The PDK used here is IHP SG13G2 with a modified .lib file: the timing, capacitance and power values were changed, while the .lef, .gds and wire RC files are unchanged. All results below are for the modified .lib, and differ from what the original PDK gives.

`src/rtl/alu_res_station.sv`:
```
// ALU reservation station: holds dispatched ops until both operands resolve via the CDB, then issues one per cycle.
// Define RS_OLDEST_FIRST_EN for age-ordered (oldest ready first) issue; default issues lowest-index ready entry.
module alu_res_station #(
  parameter int DEPTH  = 4,
  parameter int TAG_W  = 3,
  parameter int DATA_W = 32,
  localparam int IW    = $clog2(DEPTH),
  localparam int CW    = $clog2(DEPTH) + 1
) (
  input  logic              clk,
  input  logic              rst,
  input  logic              flush,
  input  logic              load,
  input  logic [2:0]        ld_funct3,
  input  logic              ld_funct7b,
  input  logic [TAG_W-1:0]  ld_dest,
  input  logic              ld_rj,
  input  logic              ld_rk,
  input  logic [DATA_W-1:0] ld_vj,
  input  logic [DATA_W-1:0] ld_vk,
  input  logic [TAG_W-1:0]  ld_qj,
  input  logic [TAG_W-1:0]  ld_qk,
  input  logic              cdb_valid,
  input  logic [TAG_W-1:0]  cdb_tag,
  input  logic [DATA_W-1:0] cdb_value,
  input  logic              alu_ready,
  output logic              issue_valid,
  output logic [2:0]        issue_funct3,
  output logic              issue_funct7b,
  output logic [TAG_W-1:0]  issue_dest,
  output logic [DATA_W-1:0] issue_a,
  output logic [DATA_W-1:0] issue_b,
  output logic              full,
  output logic              empty,
  output logic [CW-1:0]     count
);

  logic [DEPTH-1:0]  valid_q;
  logic [DEPTH-1:0]  rj_q;
  logic [DEPTH-1:0]  rk_q;
  logic [DEPTH-1:0]  f7_q;
  logic [2:0]        funct3_q [DEPTH];
  logic [TAG_W-1:0]  dest_q   [DEPTH];
  logic [TAG_W-1:0]  qj_q     [DEPTH];
  logic [TAG_W-1:0]  qk_q     [DEPTH];
  logic [DATA_W-1:0] vj_q     [DEPTH];
  logic [DATA_W-1:0] vk_q     [DEPTH];
  logic [CW-1:0]     count_q, count_d;
  logic              lock_q, lock_d;
  logic [IW-1:0]     lock_idx_q;

  logic [DEPTH-1:0]  rdy;
  logic [IW-1:0]     free_idx;
  logic              free_found;
  logic [IW-1:0]     sel_idx;
  logic              sel_found;
  logic              do_load;
  logic              do_issue;
  logic              bypass_j;
  logic              bypass_k;

`ifdef RS_OLDEST_FIRST_EN
  // age_q[i][j] set means entry i was dispatched before entry j
  logic [DEPTH-1:0]  age_q [DEPTH];
  logic              older_exists;
`endif

  always_comb begin
    free_idx   = '0;
    free_found = 1'b0;
    for (int i = 0; i < DEPTH; i++) begin
      rdy[i] = valid_q[i] && rj_q[i] && rk_q[i];
      if (!valid_q[i] && !free_found) begin
        free_found = 1'b1;
        free_idx   = i[IW-1:0];
      end
    end
  end

  always_comb begin
    sel_idx   = '0;
    sel_found = 1'b0;
`ifdef RS_OLDEST_FIRST_EN
    older_exists = 1'b0;
    for (int i = 0; i < DEPTH; i++) begin
      older_exists = 1'b0;
      for (int j = 0; j < DEPTH; j++) begin
        if (rdy[j] && age_q[j][i]) older_exists = 1'b1;
      end
      if (rdy[i] && !older_exists && !sel_found) begin
        sel_found = 1'b1;
        sel_idx   = i[IW-1:0];
      end
    end
`else
    for (int i = 0; i < DEPTH; i++) begin
      if (rdy[i] && !sel_found) begin
        sel_found = 1'b1;
        sel_idx   = i[IW-1:0];
      end
    end
`endif
    // A stalled issue keeps presenting the same entry even if another becomes preferable
    if (lock_q && rdy[lock_idx_q]) begin
      sel_found = 1'b1;
      sel_idx   = lock_idx_q;
    end
  end

  assign issue_valid   = !flush && sel_found;
  assign issue_funct3  = issue_valid ? funct3_q[sel_idx] : '0;
  assign issue_funct7b = issue_valid ? f7_q[sel_idx]     : 1'b0;
  assign issue_dest    = issue_valid ? dest_q[sel_idx]   : '0;
  assign issue_a       = issue_valid ? vj_q[sel_idx]     : '0;
  assign issue_b       = issue_valid ? vk_q[sel_idx]     : '0;

  assign full   = (count_q == CW'(DEPTH));
  assign empty  = (count_q == '0);
  assign count  = count_q;

  assign do_load  = load && !full && !flush;
  assign do_issue = issue_valid && alu_ready;
  assign bypass_j = cdb_valid && (ld_qj == cdb_tag);
  assign bypass_k = cdb_valid && (ld_qk == cdb_tag);

  always_comb begin
    count_d = count_q;
    lock_d  = issue_valid && !alu_ready;
    if (flush) begin
      count_d = '0;
      lock_d  = 1'b0;
    end else if (do_load && !do_issue) begin
      count_d = count_q + CW'(1);
    end else if (!do_load && do_issue) begin
      count_d = count_q - CW'(1);
    end
  end

  always_ff @(posedge clk or negedge rst) begin
    if (!rst) begin
      valid_q    <= '0;
      rj_q       <= '0;
      rk_q       <= '0;
      f7_q       <= '0;
      count_q    <= '0;
      lock_q     <= 1'b0;
      lock_idx_q <= '0;
      for (int i = 0; i < DEPTH; i++) begin
        funct3_q[i] <= '0;
        dest_q[i]   <= '0;
        qj_q[i]     <= '0;
        qk_q[i]     <= '0;
        vj_q[i]     <= '0;
        vk_q[i]     <= '0;
      end
    end else begin
      count_q    <= count_d;
      lock_q     <= lock_d;
      lock_idx_q <= sel_idx;
      if (flush) begin
        valid_q <= '0;
      end else begin
        for (int i = 0; i < DEPTH; i++) begin
          if (valid_q[i] && !rj_q[i] && cdb_valid && (qj_q[i] == cdb_tag)) begin
            rj_q[i] <= 1'b1;
            vj_q[i] <= cdb_value;
          end
          if (valid_q[i] && !rk_q[i] && cdb_valid && (qk_q[i] == cdb_tag)) begin
            rk_q[i] <= 1'b1;
            vk_q[i] <= cdb_value;
          end
        end
        if (do_issue) valid_q[sel_idx] <= 1'b0;
        // The slot is chosen from pre-edge state, so a slot freed this cycle is never reused here
        if (do_load) begin
          valid_q[free_idx]  <= 1'b1;
          funct3_q[free_idx] <= ld_funct3;
          f7_q[free_idx]     <= ld_funct7b;
          dest_q[free_idx]   <= ld_dest;
          qj_q[free_idx]     <= ld_qj;
          qk_q[free_idx]     <= ld_qk;
          rj_q[free_idx]     <= ld_rj || bypass_j;
          rk_q[free_idx]     <= ld_rk || bypass_k;
          vj_q[free_idx]     <= ld_rj ? ld_vj : cdb_value;
          vk_q[free_idx]     <= ld_rk ? ld_vk : cdb_value;
        end
      end
    end
  end

`ifdef RS_OLDEST_FIRST_EN
  always_ff @(posedge clk or negedge rst) begin
    if (!rst) begin
      for (int i = 0; i < DEPTH; i++) age_q[i] <= '0;
    end else if (flush) begin
      for (int i = 0; i < DEPTH; i++) age_q[i] <= '0;
    end else if (do_load) begin
      for (int j = 0; j < DEPTH; j++) begin
        age_q[free_idx][j] <= 1'b0;
        age_q[j][free_idx] <= valid_q[j];
      end
    end
  end
`endif

endmodule

```
`config.mk`:
```
export PLATFORM = ihp-sg13g2
export DESIGN_NAME = alu_res_station
export DESIGN_NICKNAME = d
export VERILOG_FILES = /design/src/rtl/alu_res_station.sv
export SDC_FILE = /design/constraint.sdc
export NUM_CORES = 1
export LEC_CHECK = 0
export ABC_AREA = 1
export CAP_MARGIN = 25
export CELL_PAD_IN_SITES_DETAIL_PLACEMENT = 1
export CELL_PAD_IN_SITES_GLOBAL_PLACEMENT = 2
export CORE_ASPECT_RATIO = 0.5
export CORE_UTILIZATION = 36
export CTS_CLUSTER_SIZE = 5
export DETAILED_ROUTE_END_ITERATION = 10
export DONT_BUFFER_PORTS = 1
export LIB_FILES = /design/modified/sg13g2_stdcell_typ_1p20V_25C.lib
export PLACE_DENSITY_LB_ADDON = 0.1
export SKIP_LAST_GASP = 1
export SLEW_MARGIN = 20
export SYNTH_ARGS = -nofsm -noshare
export SYNTH_HDL_FRONTEND = slang
export SYNTH_SLANG_ARGS = --single-unit
```
`constraint.sdc`:
```
create_clock -name clk -period 3.3 [get_ports clk]
set_input_delay 0.33 -clock clk [delete_from_list [all_inputs] [get_ports clk]]
set_output_delay 0.33 -clock clk [all_outputs]
set_load 0.005 [all_outputs]
```
`ihp-sg13g2_excerpts/config.mk`:
```
# From ihp-sg13g2/config.mk (excerpt)
# The design's config.mk overrides what is set with ?=.
export DONT_USE_CELLS += \
sg13g2_lgcp_1 \
sg13g2_sighold \
sg13g2_slgcp_1 \
sg13g2_dfrbp_2
export MIN_ROUTING_LAYER    ?= Metal2
export MAX_ROUTING_LAYER    ?= Metal5
```
`ihp-sg13g2_excerpts/tech.lef`:
```
# From ihp-sg13g2/lef/sg13g2_tech.lef (excerpt)
LAYER Metal2
  TYPE ROUTING ;
  DIRECTION VERTICAL ;
  PITCH 0.48 ;
  WIDTH 0.20 ;
END Metal2
LAYER Metal3
  TYPE ROUTING ;
  DIRECTION HORIZONTAL ;
  PITCH 0.42 ;
  WIDTH 0.20 ;
END Metal3
LAYER Metal4
  TYPE ROUTING ;
  DIRECTION VERTICAL ;
  PITCH 0.48 ;
  WIDTH 0.20 ;
END Metal4
LAYER Metal5
  TYPE ROUTING ;
  DIRECTION HORIZONTAL ;
  PITCH 0.42 ;
  WIDTH 0.20 ;
END Metal5
# From ihp-sg13g2/lef/sg13g2_stdcell.lef (excerpt)
SITE CoreSite
  CLASS CORE ;
  SIZE 0.48 BY 3.78 ;
END CoreSite
```
`ihp-sg13g2_excerpts/setRC.tcl`:
```
# From ihp-sg13g2/setRC.tcl (excerpt)
# Resistance in kohm and capacitance in pF, per um of wire. Final timing uses extracted values instead.
set_layer_rc -layer Metal2 -resistance 2.53519E-03 -capacitance 1.69121E-04
set_layer_rc -layer Metal3 -resistance 1.54329E-03 -capacitance 1.82832E-04
set_layer_rc -layer Metal4 -resistance 6.31424E-04 -capacitance 1.66454E-04
set_layer_rc -layer Metal5 -resistance 6.84051E-04 -capacitance 8.57431E-05
set_wire_rc -signal -resistance 2.07259E-03 -capacitance 1.73072E-04
set_wire_rc -clock -resistance 2.48603E-03 -capacitance 1.44812E-04
```
`ihp-sg13g2_excerpts/modified/cells.lib`:
```
/* modified .lib: these are not the original PDK's values */
/* An excerpt, not the whole library; the values are the modified ones that the flow read. Cells:
   for some kinds of gate, the type with the most instances after synthesis of the first run. It
   also covers part of the worst setup path after layout of the first run. Some of that path's arcs
   have their delay table, with only the index points near the path's slews and loads. Further
   tables are examples, with their first few index points only. Other cells, attributes and tables
   are omitted. */
/* /design/modified/sg13g2_stdcell_typ_1p20V_25C.lib (modified) */
library (sg13g2_stdcell_typ_1p20V_25C) {
  delay_model : table_lookup;
  capacitive_load_unit (1,pf);
  leakage_power_unit : "1pW";
  time_unit : "1ns";
  voltage_unit : "1V";
  nom_voltage : 1.2;
  power_lut_template (POWER_7x7ds1) {
    variable_1 : input_transition_time;
    variable_2 : total_output_net_capacitance;
  }
  lu_table_template (TIMING_DELAY_7x7ds1) {
    variable_1 : input_net_transition;
    variable_2 : total_output_net_capacitance;
  }
  power_lut_template (passive_POWER_7x1ds1) {
    variable_1 : input_transition_time;
  }
  cell (sg13g2_a21oi_2) {
    area : 14.5152;
    pin (Y) {
      direction : "output";
      function : "!((A1*A2)+B1)";
      timing () {
        related_pin : "A1";
        timing_sense : negative_unate;
        timing_type : combinational;
        cell_rise (TIMING_DELAY_7x7ds1) {
          index_1 ("0.0186, 0.0966, 0.174");
          index_2 ("0.001, 0.0468");
          values ( \
            "0.0311631, 0.13032", \
            "0.0491275, 0.153952", \
            "0.0585749, 0.173755" \
          );
        }
      }
    }
    pin (A1) {
      direction : "input";
      capacitance : 0.00383661;
    }
    pin (A2) {
      direction : "input";
      capacitance : 0.00401298;
    }
    pin (B1) {
      direction : "input";
      capacitance : 0.00372247;
    }
  }
  cell (sg13g2_a22oi_1) {
    area : 10.8486;
    cell_leakage_power : 227.739;
    pin (Y) {
      direction : "output";
      function : "!((A1*A2)+(B1*B2))";
    }
    pin (A1) {
      direction : "input";
      capacitance : 0.00204838;
    }
    pin (A2) {
      direction : "input";
      capacitance : 0.00204316;
    }
    pin (B1) {
      direction : "input";
      capacitance : 0.00200499;
    }
    pin (B2) {
      direction : "input";
      capacitance : 0.00199016;
    }
  }
  cell (sg13g2_and2_1) {
    area : 9.072;
    cell_leakage_power : 174.765;
    pin (X) {
      direction : "output";
      function : "(A*B)";
      timing () {
        related_pin : "A";
        timing_sense : positive_unate;
        timing_type : combinational;
        cell_rise (TIMING_DELAY_7x7ds1) {
          index_1 ("0.0186, 0.0966");
          index_2 ("0.001, 0.0234, 0.039");
          values ( \
            "0.0477342, 0.097259, 0.128725", \
            "0.0709108, 0.121136, 0.152548" \
          );
        }
      }
    }
    pin (A) {
      direction : "input";
      capacitance : 0.00211032;
    }
    pin (B) {
      direction : "input";
      capacitance : 0.00210498;
    }
  }
  cell (sg13g2_buf_1) {
    area : 7.2576;
    cell_leakage_power : 148.928;
    pin (X) {
      direction : "output";
      function : "A";
      timing () {
        related_pin : "A";
        timing_sense : positive_unate;
        timing_type : combinational;
        cell_rise (TIMING_DELAY_7x7ds1) {
          index_1 ("0.0186, 0.0966, 0.174, 0.3294");
          index_2 ("0.0234, 0.039, 0.0648, 0.108");
          values ( \
            "0.10609, 0.14618, 0.212353, 0.322891", \
            "0.13729, 0.177445, 0.243515, 0.354222", \
            "0.157117, 0.197196, 0.263377, 0.373936", \
            "0.186488, 0.226491, 0.292373, 0.402803" \
          );
        }
      }
    }
    pin (A) {
      direction : "input";
      capacitance : 0.00226339;
    }
  }
  cell (sg13g2_buf_2) {
    area : 9.072;
    pin (X) {
      direction : "output";
      function : "A";
      timing () {
        related_pin : "A";
        timing_sense : positive_unate;
        timing_type : combinational;
        cell_rise (TIMING_DELAY_7x7ds1) {
          index_1 ("0.0186, 0.0966");
          index_2 ("0.0468, 0.078, 0.1296");
          values ( \
            "0.116106, 0.15637, 0.222565", \
            "0.151545, 0.191765, 0.257914" \
          );
        }
      }
    }
    pin (A) {
      direction : "input";
      capacitance : 0.00261926;
    }
  }
  cell (sg13g2_dfrbpq_1) {
    area : 48.9888;
    cell_leakage_power : 627.935;
    pin (Q) {
      direction : "output";
      function : "IQ";
      timing () {
        related_pin : "CLK";
        timing_sense : non_unate;
        timing_type : rising_edge;
        cell_rise (TIMING_DELAY_7x7ds1) {
          index_1 ("0.0186, 0.0966, 0.174");
          index_2 ("0.001, 0.0234");
          values ( \
            "0.203206, 0.288023", \
            "0.252048, 0.337613", \
            "0.285418, 0.370825" \
          );
        }
      }
    }
    pin (CLK) {
      direction : "input";
      capacitance : 0.0025758;
      internal_power () {
        rise_power (passive_POWER_7x1ds1) {
          index_1 ("0.0186, 0.0966");
          values ( \
            "0.00994212, 0.00959445" \
          );
        }
      }
    }
    pin (D) {
      direction : "input";
      capacitance : 0.00132025;
    }
    pin (RESET_B) {
      direction : "input";
      capacitance : 0.00473059;
    }
    ff (IQ,IQN) {
      clear : "RESET_B'";
      clocked_on : "CLK";
      next_state : "D";
    }
  }
  cell (sg13g2_inv_1) {
    area : 5.4432;
    cell_leakage_power : 104.585;
    pin (Y) {
      direction : "output";
      function : "!(A)";
      timing () {
        related_pin : "A";
        timing_sense : negative_unate;
        timing_type : combinational;
        cell_rise (TIMING_DELAY_7x7ds1) {
          index_1 ("0.0186, 0.0966, 0.174");
          index_2 ("0.001, 0.0234");
          values ( \
            "0.020976, 0.0865948", \
            "0.0406301, 0.129927", \
            "0.0504485, 0.164251" \
          );
        }
      }
    }
    pin (A) {
      direction : "input";
      capacitance : 0.00275275;
    }
  }
  cell (sg13g2_nand2_1) {
    area : 7.2576;
    cell_leakage_power : 160.054;
    pin (Y) {
      direction : "output";
      function : "!(A*B)";
      timing () {
        related_pin : "A";
        timing_sense : negative_unate;
        timing_type : combinational;
        cell_fall (TIMING_DELAY_7x7ds1) {
          index_1 ("0.0186, 0.0966, 0.174");
          index_2 ("0.001, 0.0234");
          values ( \
            "0.0217075, 0.0893822", \
            "0.0381105, 0.119231", \
            "0.0473563, 0.144863" \
          );
        }
      }
      internal_power () {
        related_pin : "B";
        rise_power (POWER_7x7ds1) {
          index_1 ("0.0186, 0.0966, 0.174");
          index_2 ("0.001, 0.0234");
          values ( \
            "0.00161125, 0.00173311", \
            "0.00148524, 0.00162067", \
            "0.00158133, 0.00156973" \
          );
        }
      }
    }
    pin (A) {
      direction : "input";
      capacitance : 0.00265506;
    }
    pin (B) {
      direction : "input";
      capacitance : 0.00273987;
    }
  }
  cell (sg13g2_nand3_1) {
    area : 9.072;
    pin (Y) {
      direction : "output";
      function : "!(A*B*C)";
      timing () {
        related_pin : "A";
        timing_sense : negative_unate;
        timing_type : combinational;
        cell_rise (TIMING_DELAY_7x7ds1) {
          index_1 ("0.0186, 0.0966");
          index_2 ("0.001, 0.0234");
          values ( \
            "0.0184454, 0.0643588", \
            "0.0354918, 0.095305" \
          );
        }
        cell_fall (TIMING_DELAY_7x7ds1) {
          index_1 ("0.0186, 0.0966, 0.174, 0.3294");
          index_2 ("0.001, 0.0234");
          values ( \
            "0.0316293, 0.129775", \
            "0.0499828, 0.156298", \
            "0.0616559, 0.181677", \
            "0.0778651, 0.224069" \
          );
        }
      }
    }
    pin (A) {
      direction : "input";
      capacitance : 0.00264939;
    }
    pin (B) {
      direction : "input";
      capacitance : 0.00276873;
    }
    pin (C) {
      direction : "input";
      capacitance : 0.00274084;
    }
  }
  cell (sg13g2_nor2_1) {
    area : 7.2576;
    cell_leakage_power : 111.117;
    pin (Y) {
      direction : "output";
      function : "!(A+B)";
      timing () {
        related_pin : "A";
        timing_sense : negative_unate;
        timing_type : combinational;
        cell_rise (TIMING_DELAY_7x7ds1) {
          index_1 ("0.0186, 0.0966, 0.174");
          index_2 ("0.001, 0.0234, 0.039");
          values ( \
            "0.0432063, 0.178105, 0.270577", \
            "0.0675789, 0.210161, 0.302945", \
            "0.080822, 0.238132, 0.332099" \
          );
        }
      }
    }
    pin (A) {
      direction : "input";
      capacitance : 0.00206766;
    }
    pin (B) {
      direction : "input";
      capacitance : 0.00198496;
    }
  }
  cell (sg13g2_o21ai_1) {
    area : 9.072;
    cell_leakage_power : 220.354;
    pin (Y) {
      direction : "output";
      function : "!((A1+A2)*B1)";
      timing () {
        related_pin : "A1";
        timing_sense : negative_unate;
        timing_type : combinational;
        cell_rise (TIMING_DELAY_7x7ds1) {
          index_1 ("0.0186, 0.0966");
          index_2 ("0.001, 0.0234");
          values ( \
            "0.0561469, 0.187847", \
            "0.0800926, 0.215067" \
          );
        }
      }
      internal_power () {
        related_pin : "B1";
        rise_power (POWER_7x7ds1) {
          index_1 ("0.0186, 0.0966, 0.174");
          index_2 ("0.001, 0.0234");
          values ( \
            "0.00115651, 0.00150723", \
            "0.00105178, 0.00134604", \
            "0.00115304, 0.00124726" \
          );
        }
      }
    }
    pin (A1) {
      direction : "input";
      capacitance : 0.00310183;
    }
    pin (A2) {
      direction : "input";
      capacitance : 0.00307335;
    }
    pin (B1) {
      direction : "input";
      capacitance : 0.00295286;
    }
  }
  cell (sg13g2_xor2_1) {
    area : 14.5152;
    cell_leakage_power : 317.885;
    pin (X) {
      direction : "output";
      function : "(A^B)";
      timing () {
        related_pin : "A";
        timing_sense : non_unate;
        timing_type : combinational;
        cell_rise (TIMING_DELAY_7x7ds1) {
          index_1 ("0.0186, 0.0966, 0.174");
          index_2 ("0.001, 0.0234");
          values ( \
            "0.0728205, 0.236427", \
            "0.108301, 0.277471", \
            "0.130014, 0.312021" \
          );
        }
      }
    }
    pin (A) {
      direction : "input";
      capacitance : 0.00488348;
    }
    pin (B) {
      direction : "input";
      capacitance : 0.00436527;
    }
  }
}
```
# results with the modified .lib
Use of the excerpt's cells after synthesis of the first run
{"cell_type": "nand2_1", "n": 549, "total_area_um2": 3984.4}
{"cell_type": "inv_1", "n": 393, "total_area_um2": 2139.2}
{"cell_type": "dfrbpq_1", "n": 326, "total_area_um2": 15970.3}
{"cell_type": "o21ai_1", "n": 285, "total_area_um2": 2585.5}
{"cell_type": "nand3_1", "n": 243, "total_area_um2": 2204.5}
{"cell_type": "a22oi_1", "n": 156, "total_area_um2": 1692.4}
{"cell_type": "nor2_1", "n": 134, "total_area_um2": 972.5}
{"cell_type": "buf_1", "n": 110, "total_area_um2": 798.3}
{"cell_type": "buf_2", "n": 82, "total_area_um2": 743.9}
{"cell_type": "a21oi_2", "n": 55, "total_area_um2": 798.3}
{"cell_type": "xor2_1", "n": 20, "total_area_um2": 290.3}
{"cell_type": "and2_1", "n": 5, "total_area_um2": 45.4}
{"cell_type": "types not in the excerpt (19)", "n": 371, "total_area_um2": 4407.2}
{"cell_type": "total", "n": 2729, "total_area_um2": 36632.3}

Cell delays on the worst setup path of the routed design of the first run
With extracted wires. A load is pins plus wire; the timer also models wire resistance, so a delay can differ from the table's value at that load.
{"block": "layout_launch", "path_type": "reg2out", "launch_clock_arrival_ns": 0.2942}
{"cell_type": "dfrbpq_1", "arc": "CLK -> Q", "edge_in_out": "rise -> rise", "input_wire_delay_ns": 0.0000, "input_transition_ns": 0.0196, "fanout": 6, "load_pF": 0.0224, "cell_delay_ns": 0.2848, "out_arrival_ns": 0.5790}
{"cell_type": "nand3_1", "arc": "A -> Y", "edge_in_out": "rise -> fall", "input_wire_delay_ns": 0.0003, "input_transition_ns": 0.1272, "fanout": 3, "load_pF": 0.0191, "cell_delay_ns": 0.1447, "out_arrival_ns": 0.7240}
{"cell_type": "nand2_1", "arc": "A -> Y", "edge_in_out": "fall -> rise", "input_wire_delay_ns": 0.0004, "input_transition_ns": 0.1347, "fanout": 1, "load_pF": 0.0047, "cell_delay_ns": 0.0469, "out_arrival_ns": 0.7713}
{"cell_type": "nand2_1", "arc": "A -> Y", "edge_in_out": "rise -> fall", "input_wire_delay_ns": 0.0000, "input_transition_ns": 0.0361, "fanout": 1, "load_pF": 0.0056, "cell_delay_ns": 0.0399, "out_arrival_ns": 0.8113}
{"cell_type": "a21oi_2", "arc": "A1 -> Y", "edge_in_out": "fall -> rise", "input_wire_delay_ns": 0.0001, "input_transition_ns": 0.0326, "fanout": 4, "load_pF": 0.0166, "cell_delay_ns": 0.0686, "out_arrival_ns": 0.8799}
{"cell_type": "nand3_1", "arc": "A -> Y", "edge_in_out": "rise -> fall", "input_wire_delay_ns": 0.0001, "input_transition_ns": 0.0689, "fanout": 2, "load_pF": 0.0108, "cell_delay_ns": 0.0888, "out_arrival_ns": 0.9688}
{"cell_type": "nand2_2", "arc": "B -> Y", "edge_in_out": "fall -> rise", "input_wire_delay_ns": 0.0001, "input_transition_ns": 0.0823, "fanout": 8, "load_pF": 0.0573, "cell_delay_ns": 0.1007, "out_arrival_ns": 1.0696}
{"cell_type": "buf_2", "arc": "A -> X", "edge_in_out": "rise -> rise", "input_wire_delay_ns": 0.0014, "input_transition_ns": 0.0942, "fanout": 8, "load_pF": 0.0534, "cell_delay_ns": 0.1580, "out_arrival_ns": 1.2291}
{"cell_type": "buf_1", "arc": "A -> X", "edge_in_out": "rise -> rise", "input_wire_delay_ns": 0.0017, "input_transition_ns": 0.1061, "fanout": 8, "load_pF": 0.0512, "cell_delay_ns": 0.2102, "out_arrival_ns": 1.4409}
{"cell_type": "buf_1", "arc": "A -> X", "edge_in_out": "rise -> rise", "input_wire_delay_ns": 0.0021, "input_transition_ns": 0.1962, "fanout": 8, "load_pF": 0.0447, "cell_delay_ns": 0.2149, "out_arrival_ns": 1.6579}
{"cell_type": "buf_1", "arc": "A -> X", "edge_in_out": "rise -> rise", "input_wire_delay_ns": 0.0016, "input_transition_ns": 0.1724, "fanout": 8, "load_pF": 0.0375, "cell_delay_ns": 0.1924, "out_arrival_ns": 1.8518}
{"cell_type": "nand2_1", "arc": "A -> Y", "edge_in_out": "rise -> fall", "input_wire_delay_ns": 0.0008, "input_transition_ns": 0.1460, "fanout": 1, "load_pF": 0.0040, "cell_delay_ns": 0.0565, "out_arrival_ns": 1.9091}
{"cell_type": "nand3_1", "arc": "A -> Y", "edge_in_out": "fall -> rise", "input_wire_delay_ns": 0.0000, "input_transition_ns": 0.0406, "fanout": 1, "load_pF": 0.0066, "cell_delay_ns": 0.0357, "out_arrival_ns": 1.9449}
{"cell_type": "a21oi_2", "arc": "A2 -> Y", "edge_in_out": "rise -> fall", "input_wire_delay_ns": 0.0001, "input_transition_ns": 0.0471, "fanout": 1, "load_pF": 0.0088, "cell_delay_ns": 0.0496, "out_arrival_ns": 1.9945}
{"block": "layout_path_end", "arrival_ns": 1.9946, "required_ns": 2.9700, "slack_ns": 0.9754}

# results with the modified .lib
==> results of run 1 <==
[metrics by stage]
step	worst slack (ns)	total power (µW)	cells	utilization, %
final	0.975	13200	2792	39.5
after global routing	0.693	13900	2792	39.5
after CTS	0.905	13200	2791	39.4
after detailed placement	1.00	8530	2692	35.0
after global placement	0.961	8500	2692	35.0
after floorplan	1.96	7950	2729	-
[critical path: stages, from the launching register on]
cell and delay [ns]:
dfrbpq_1 0.28, nand3_1 0.14, nand2_1 0.05, nand2_1 0.04
a21oi_2 0.07, nand3_1 0.09, nand2_2 0.10, buf_2 0.16
buf_1 0.21, buf_1 0.21, buf_1 0.19, nand2_1 0.06
nand3_1 0.04, a21oi_2 0.05
[layer usage]
metal / share of wire (%) / vias up / GRT usage [%]
Metal1: - / 9091 / -
Metal2: 51 / 8677 / 24.6
Metal3: 48 / 139 / 19.2
Metal4: 1.0 / 5 / 0.118
Metal5: 0.018 / - / 0
[how the worst min path moves through the flow]
stage	end	slack (ns)	cells after the start
6_report	lock_q$_DFF_PN0_	0.1	1
5_1_grt	lock_q$_DFF_PN0_	0.04	1
4_1_cts	lock_q$_DFF_PN0_	0.03	1
3_5_place_dp	f7_q[3]$_DFFE_PN0P_	0.32	2
3_3_place_gp	funct3_q[7]$_DFFE_PN0P_	0.32	2
2_1_floorplan	vk_q[64]$_DFFE_PN0N_	0.30	2
[state kept, by name, indices dropped and copies added, names as in the netlist, 2 cells and up]
name,cells
qj_q,12
rj_q,4
valid_q,4
funct3_q,12
f7_q,4
vj_q,128
rk_q,4
vk_q,128
dest_q,12
count,3
lock_idx_q,2
qk_q,12
[kinds of logic after synthesis]
| family | count (synthesis) | share of synthesized area [%] |
|---|---|---|
| AO/OA/AOI/OAI | 644 | 17.6 |
| buffers and inverters | 677 | 14.8 |
| AND/OR/NAND/NOR | 1058 | 23.1 |
| flip-flops | 326 | 43.6 |
| XOR/XNOR | 24 | 0.951 |
[cell usage in the layout, fill, tap and decap left out]
master	instances
buf_16	97
o21ai_1	285
nor2_2	9
nand3b_1	7
buf_8	2
nand3_1	243
dfrbpq_1	326
nor4_1	1
inv_2	6
and2_1	5
nor3_1	10
nand2_1	549
inv_4	7
nor2_1	134
buf_2	6
inv_8	1
nand4_1	2
xor2_1	20
xnor2_1	4
nand2b_1	83
a22oi_1	156
a21oi_1	146
a221oi_1	2
nor4_2	2
a21oi_2	55
nand2b_2	5
inv_1	394
nor2b_1	1
nand2_2	7
buf_1	227
[cell type report]
class	count	area share (%)
Clock inverter	1	0.0137
Inverter	407	5.74
Timing Repair Buffer	234	4.35
Clock buffer	98	11.2
Sequential cell	326	40.3
Multi-Input combinational cell	1726	38.5
[power groups by stage]
stage | Combinational [µW] | Sequential [µW] | Clock, µW
finish | 1980 | 6570 | 4670
detailed placement | 1930 | 6610 | 0
global placement | 1900 | 6590 | 0
floorplan | 1450 | 6510 | 0
CTS | 1950 | 6580 | 4700
global route | 2300 | 6660 | 4900
==> results.cfg, run 1 <==
[status]
status = finished, violations left
violations = max-fanout violations

[clock_network]
hold_buffers = 0
ctsLongestPathBuffers = 3
cts_sinks = 326
clk_pin_slew_ns = 0.02
cts-buffers-inserted = 83
htree_num_levels = 4
cts_resized = 0
root_buffer = buf_16
clk_latency_ns = 0.30
cts_tree = done
postCtsSetupBuffers = 0

[critical_path]
reg2reg_depth = 9
endpoint_kind = output pin
cp-start-kind = register
cp-startpoint = valid_q[2]$_DFF_PN0_
cp.arrival_ns = 1.99
r2r_slack_ns = 1.11
cp-endpoint = issue_a[6]
criticalPathCategory = reg2out
r2r-end = vk_q[82]$_DFFE_PN0N_
r2r_start = valid_q[1]$_DFF_PN0_
crit_fanout = 8
cp.required_ns = 2.97

[routing]
wl_mm = 108
dr.pass1.iters = 4
final_antenna_net_count = 0
drt-initial-drc-count = 855
vias_per_cell = 6.42
via_count = 17900
routedWlPerCell_um = 38.6
dr_wl_metal3_mm = 51.8
route.detailed.drc = 0
wl_metal4_mm = 1.11
wl_metal2_mm = 54.9

[yosys]
yosys_warnings = 1
synth_top_area_share_pct = 43.6
netlist_instances = 2729
synthTopCellsByArea = dfrbpq_1 44%, nand2_1 11%, o21ai_1 7.1%, nand3_1 6.0%, inv_1 5.8%
synth-seq-area-share_pct = 43.6
synth_common_cells = 549 x nand2_1, 393 x inv_1, 326 x dfrbpq_1
syn_area_per_cell_um2 = 13.4
yosysTopAreaCell = dfrbpq_1
ys_types = 31
synth-seq-cells = 326
syn-num-nets = 2849
synth.cell_area_mm2 = 0.0366
synth.most_common_cell = nand2_1
synth_ff_type = dfrbpq_1

[placement]
place_area_mm2 = 0.0352
routabilityCongestion = 0.473
dpl.hpwl_mm = 79.8
io_buffers = 0

[global_route]
grt_overflow = 0
grt_pass1_wl_mm = 157
track_usage_pct = 10.9
antenna_found_initial = 0
first_global_vias = 19500
grt_max_degree = 327

[floorplanning]
fp-row-count = 59
ioPinCount = 197
die-area_mm2 = 0.127
die_w_um = 486
die_y_um = 261
core_mm2 = 0.101
nWellTaps = 0
start_util_pct = 36.4

[sta]
hold_slack_ns = 0.0977
slew_viol_final = 0
setup_viol = 0
finalHoldViolCount = 0
finalCritPeriodShare_pct = 70.4
tightest_slew_ns = 1.05
fmax_ghz = 0.430
post-route-min-period_ns = 2.32
tns_ns = 0
maxSlewHeadroom_pct = 58.2
drv_fanout = 2
skew_ns = 0.00691
rsz0062_at_grt = false

[final_layout]
seq_area_mm2 = 0.0160
drive_gt1_share_pct = 7.06
nFillCells = 7175
n_antenna_cell = 0
layout.nets = 2898
multiInputGateArea_mm2 = 0.0153
area_growth_pct = 8.24
design_area_mm2 = 0.0397

[power_and_ir_drop]
power_density_mw_per_mm2 = 333
p_seq_share_pct = 49.7
power_frac_comb_pct = 14.9
clkPwrFrac_pct = 35.3
internal_power_uw = 9970
p_sw_share_pct = 24.6
ir_drop_uv = 15300
switchingPower_uw = 3250
p_leak_uw = 5.35

[job]
max_cap_violations = 0

[min_path]
min-delay-path-class = in2reg
hp-start = alu_ready
Power figures use the tool's default switching activity.
==> run 2, diff against run 1 <==
==> constraint.sdc (replaced) <==
create_clock -name clk -period 1.96 [get_ports clk]
set_input_delay 0.196 -clock clk [delete_from_list [all_inputs] [get_ports clk]]
set_output_delay 0.196 -clock clk [all_outputs]
set_load 0.005 [all_outputs]
# results with the modified .lib
==> run 2 against run 1 <==
The run still ends with max-fanout violations unresolved. Combinational power is 69% higher. Via count grew 0.70%. Clock power grew 68%. Largest power group unchanged. Highest routed layer is now Metal4.
==> results.cfg, run 2 (synthesis results as in run 1) <==
[final_layout]
mostFrequentLayoutCell = nand2_1
mostFrequentLayoutCells = 548 x nand2_1, 394 x inv_1, 318 x dfrbpq_1, 285 x o21ai_1, 243 x nand3_1
area_growth_pct = 11.1
drive_gt1_share_pct = 9.47
layout.nets = 2968
n_antenna_cell = 0
fin_util_pct = 40.5
seq_area_mm2 = 0.0160
multiInputGateArea_mm2 = 0.0153
largestRegisters = vj_q x128, vk_q x128
nFillCells = 7132

[sta]
finalCritPeriodShare_pct = 90.3
skew_ns = 0.00997
hold_slack_ns = 0.0373
maxSlewHeadroom_pct = 61.7
post-route-min-period_ns = 1.77
tightest_slew_ns = 0.960
fmax_ghz = 0.565
setup_viol = 0
finalHoldViolCount = 0
tns_ns = 0
rsz0062_at_grt = false
slew_viol_final = 0
drv_fanout = 2

[routing]
vias_per_cell = 6.30
dr.pass1.iters = 5
wl_mm = 108
final_antenna_net_count = 0
routedWlPerCell_um = 37.8
drt-initial-drc-count = 718
route.detailed.drc = 0
via_count = 18000

[power_and_ir_drop]
p_sw_share_pct = 24.3
ir_drop_uv = 48000
p_leak_uw = 5.29
clkPwrFrac_pct = 35.3
power_frac_comb_pct = 15.0
finalPower_uw = 22300
internal_power_uw = 16900
power_density_mw_per_mm2 = 547
switchingPower_uw = 5420
p_seq_share_pct = 49.7

[critical_path]
crit_top_cell = nand3_1
worstPathCellList = nand3_1 > inv_2 > nand2_1 > nand3_1 > nand3_1 > buf_4 > buf_2 > buf_2 > buf_1 > nand3_1 > nand3_1 > a21oi_2
endpoint_kind = output pin
criticalPathCategory = reg2out
r2r_start = count[0]$_DFFE_PN0P_
path_depth = 12
crit_slowest_cell = dfrbpq_2
reg2reg_depth = 10
cp-endpoint = issue_b[20]
crit_buf_inv = 5
cp.arrival_ns = 1.57
cp_slowest_stage_delay_ns = 0.27
r2r-end = vk_q[55]$_DFFE_PN0N_
cp_top_family = buffers and inverters
cp-startpoint = valid_q[0]$_DFF_PN0_
cp-start-kind = register
crit_fanout = 6
cp.required_ns = 1.76
r2r_slack_ns = 0.22

[clock_network]
root_buffer = buf_16
cts_sinks = 326
cts_tree = done
clk_pin_slew_ns = 0.02
htree_num_levels = 4
clk_latency_ns = 0.29
ctsLongestPathBuffers = 3
cts-buffers-inserted = 83

[status]
status = finished, violations left
violations = max-fanout violations

[floorplanning]
ioPinCount = 197
start_util_pct = 36.4
die-area_mm2 = 0.127
nWellTaps = 0
die_y_um = 261
die_w_um = 486
core_mm2 = 0.101
fp-row-count = 59

[global_route]
antenna_found_initial = 0
grt_pass1_wl_mm = 157
first_global_vias = 19400
track_usage_pct = 10.9
grt_overflow = 0
grt_max_degree = 327

[min_path]
min-delay-path-class = in2reg

[job]
max_cap_violations = 0

[placement]
dpl.hpwl_mm = 80.3
routabilityCongestion = 0.471
io_buffers = 0
## run 2: cell types whose count changed in the layout (fill, tap and decap cells not counted), sizes merged
cell	change
buf	+52
dlygate4sd3	+18
## run 2: worst reg2reg max path, stage by stage, from the launching register on
cell and delay (ns):
dfrbpq_1 0.30, nor2_2 0.09, nand2_1 0.04, nand2_2 0.05, nor2_2 0.12, and2_1 0.28
inv_1 0.13, nand2_1 0.06, buf_4 0.15, buf_1 0.26, o21ai_1 0.10
## run 2: area by class of cell
type	count	share of cell area, %
clock buffers	98	10.9
clock inverters	1	0.0134
inverters	407	5.60
multi-input cells	1726	37.5
flip-flops and latches	326	39.3
repair buffers	304	6.71
## run 2: worst min-delay path by stage
stage	start	endpoint	slack, ns	cells past startpoint
global route	cdb_value[16]	vk_q[80]$_DFFE_PN0N_	0.01	4
CTS	cdb_value[5]	vk_q[101]$_DFFE_PN0N_	0.0005	2
global placement	alu_ready	lock_q$_DFF_PN0_	0.27	1
finish	cdb_value[5]	vk_q[101]$_DFFE_PN0N_	0.04	2
detailed placement	alu_ready	lock_q$_DFF_PN0_	0.27	1
floorplan	alu_ready	lock_q$_DFF_PN0_	0.26	1
## run 2: power by group through the flow
stage / sequential, µW / clock (µW) / combinational (µW)
2_1_floorplan: 11000 / 0 / 2440
3_3_place_gp: 11100 / 0 / 3180
3_5_place_dp: 11100 / 0 / 3230
4_1_cts: 11100 / 7880 / 3290
5_1_grt: 11200 / 8200 / 3880
6_report: 11100 / 7860 / 3340
## run 2: per-layer routing
layer | vias up | GRT usage [%] | wire [µm]
Metal1 | 9241 | - | -
Metal2 | 8618 | 24.4 | 53900
Metal3 | 179 | 19.6 | 53100
Metal4 | 0 | 0 | 1280
Metal5 | - | 0 | 0
## run 2: through the flow
stage                     area, µm²  std cells  worst slack (ns)
after detailed placement      35800       2735             0.135
after global placement        35800       2735             0.186
after CTS                     40500       2853           -0.0206
after floorplan               36600       2729             0.752
final                         40700       2862             0.189
after global routing          40700       2862           0.00843
## run 2: repair_timing
action                     4_1_cts  5_1_grt
gates resized for setup          2       32
setup endpoints to repair       26       86
hold endpoints to repair        24        1
hold buffers                    17        1
cloned                           0        0
setup buffers                    2        7
pin swaps                        0        5
==> run 3, diff against run 2 <==
==> constraint.sdc (replaced) <==
create_clock -name clk -period 1.8 [get_ports clk]
set_input_delay 0.18 -clock clk [delete_from_list [all_inputs] [get_ports clk]]
set_output_delay 0.18 -clock clk [all_outputs]
set_load 0.005 [all_outputs]
# results with the modified .lib
==> run 3 against run 2 <==
Critical endpoint is now issue_funct3[0]. Worst hold slack gained 0.022 ns. Via count grew 1.7%. Non-clock buffer count grew 43. Total power grew 9.6%. Worst setup slack lost 0.052 ns. Largest power group unchanged. The run still ends with max-fanout violations unresolved. Die area is the same. Sequential power grew 9%. Utilization grew 1.2 points. Highest routed layer is now Metal5. Clock-buffer cell count is the same. Flip-flop and latch count is the same. Critical path type unchanged. Combinational power grew 13%.
==> results.cfg, run 3 (synthesis results as in run 1) <==
[status]
status = finished, violations left
violations = max-fanout violations

[placement]
post-place-ws_ns = 0.155
io_buffers = 0
routabilityCongestion = 0.477
dpl.hpwl_mm = 80.7
place_area_mm2 = 0.0360

[final_layout]
n_antenna_cell = 0
mostFrequentLayoutCell = nand2_1
nFillCells = 7087
drive_gt1_share_pct = 11.6
layout.nets = 3011
largestRegisters = vj_q x128, vk_q x128
design_area_mm2 = 0.0419
area_growth_pct = 14.4
mostFrequentLayoutCells = 542 x nand2_1, 393 x inv_1, 315 x dfrbpq_1, 285 x o21ai_1, 243 x nand3_1

[critical_path]
cp.required_ns = 1.62
r2r_start = rj_q[3]$_DFFE_PN0N_
crit_fanout = 7
cp_slowest_stage_delay_ns = 0.24
cp-startpoint = valid_q[2]$_DFF_PN0_
crit_slowest_cell = dfrbpq_2
crit_top_cell = nand3_1
endpoint_kind = output pin
worstPathCellList = nand3_1 > buf_1 > nand2b_1 > a21oi_1 > inv_1 > nand2_2 > buf_4 > buf_2 > buf_2 > buf_4 > nand3_1 > nand3_1 > a21oi_1
criticalPathCategory = reg2out
cp-start-kind = register
r2r_slack_ns = 0.16
cp.arrival_ns = 1.48

[floorplanning]
core_mm2 = 0.101
die-area_mm2 = 0.127
die_y_um = 261
ioPinCount = 197
fp-row-count = 59
nWellTaps = 0
die_w_um = 486
start_util_pct = 36.4

[power_and_ir_drop]
power_density_mw_per_mm2 = 582
finalPower_uw = 24400
p_leak_uw = 5.22
ir_drop_uv = 14500

[sta]
post-route-min-period_ns = 1.66
fin_ws_ns = 0.137
fmax_ghz = 0.601
finalHoldViolCount = 0
maxSlewHeadroom_pct = 76.8
finalCritPeriodShare_pct = 92.4
slew_viol_final = 0
drv_fanout = 1
setup_viol = 0
skew_ns = 0.00865
rsz0062_at_grt = true
hold_slack_ns = 0.0589
tightest_slew_ns = 0.582

[global_route]
grt_overflow = 0
track_usage_pct = 11.0
grt_pass1_wl_mm = 158
first_global_vias = 19800
grt_max_degree = 327
antenna_found_initial = 0

[routing]
routedWlPerCell_um = 37.4
wl_mm = 109
via_count = 18300
final_antenna_net_count = 0
drt-initial-drc-count = 809
route.detailed.drc = 0
dr.pass1.iters = 5
vias_per_cell = 6.32

[min_path]
min-delay-path-class = in2reg
hp-start = cdb_value[9]

[clock_network]
htree_num_levels = 4
cts_tree = done
clk_latency_ns = 0.29
root_buffer = buf_16
cts-buffers-inserted = 83
clk_pin_slew_ns = 0.02
ctsLongestPathBuffers = 3
cts_sinks = 326

[job]
max_cap_violations = 0
==> run 3: cell types whose count changed in the layout (fill, tap and decap cells not counted), sizes merged <==
cell / previous run / this run
buf: 384 / 406
dlygate4sd3: 18 / 39
==> run 3: worst paths after layout <==
| kind | cells after the start | to |
|---|---|---|
| worst max-delay path | 13 | issue_funct3[0] |
| worst min-delay path | 4 | vk_q[73]$_DFFE_PN0N_ |
| worst max register to register | 11 | vj_q[8]$_DFFE_PN0N_ |
| worst min register to register | 2 | funct3_q[0]$_DFFE_PN0P_ |
| max in group asynchronous | 0 | vj_q[123]$_DFFE_PN0N_ |
| min in group asynchronous | 0 | vj_q[101]$_DFFE_PN0N_ |
==> run 3: cell type report <==
class | instances | area [µm²] | area share, %
flip-flops and latches | 326 | 16000 | 38.2
multi-input cells | 1726 | 15300 | 36.5
clock buffers | 98 | 4420 | 10.6
repair buffers | 347 | 3890 | 9.28
inverters | 407 | 2280 | 5.45
clock inverters | 1 | 5.44 | 0.0130
==> run 3: timing repair <==
item,4_1_cts,5_1_grt
gates cloned,0,0
hold buffers,39,0
resized for setup,44,67
pin swaps,5,16
endpoints found under the setup margin,68,73
endpoints found under the hold margin,83,0
setup buffers,4,25
==> run 3: worst max-delay path, delay by kind of cell, from the launching register on <==
| family | cells | cell delay (ns) |
|---|---|---|
| compound gates | 2 | 0.15 |
| buf+inv | 6 | 0.52 |
| flops | 1 | 0.24 |
| simple gates | 5 | 0.27 |
==> run 3: where the power goes <==
group / switching, µW / internal [µW]
logic: 2310 / 1460
registers: 540 / 11500
clock network: 3080 / 5490
==> run 3: through the flow <==
| stage | setup TNS [ns] | utilization, % | cells |
|---|---|---|---|
| finish | 0 | 41.7 | 2905 |
| global route | -0.265 | 41.7 | 2905 |
| CTS | -0.0640 | 41.1 | 2880 |
| detailed placement | 0 | 35.9 | 2738 |
| global placement | 0 | 35.9 | 2738 |
| floorplan | 0 | - | 2729 |
==> run 3: layer usage <==
metal	GRT usage [%]	routed length, µm	up-vias
Metal5	0	47	-
Metal4	0.0657	1160	4
Metal3	19.3	52400	167
Metal2	25.0	55100	8839
Metal1	-	-	9339
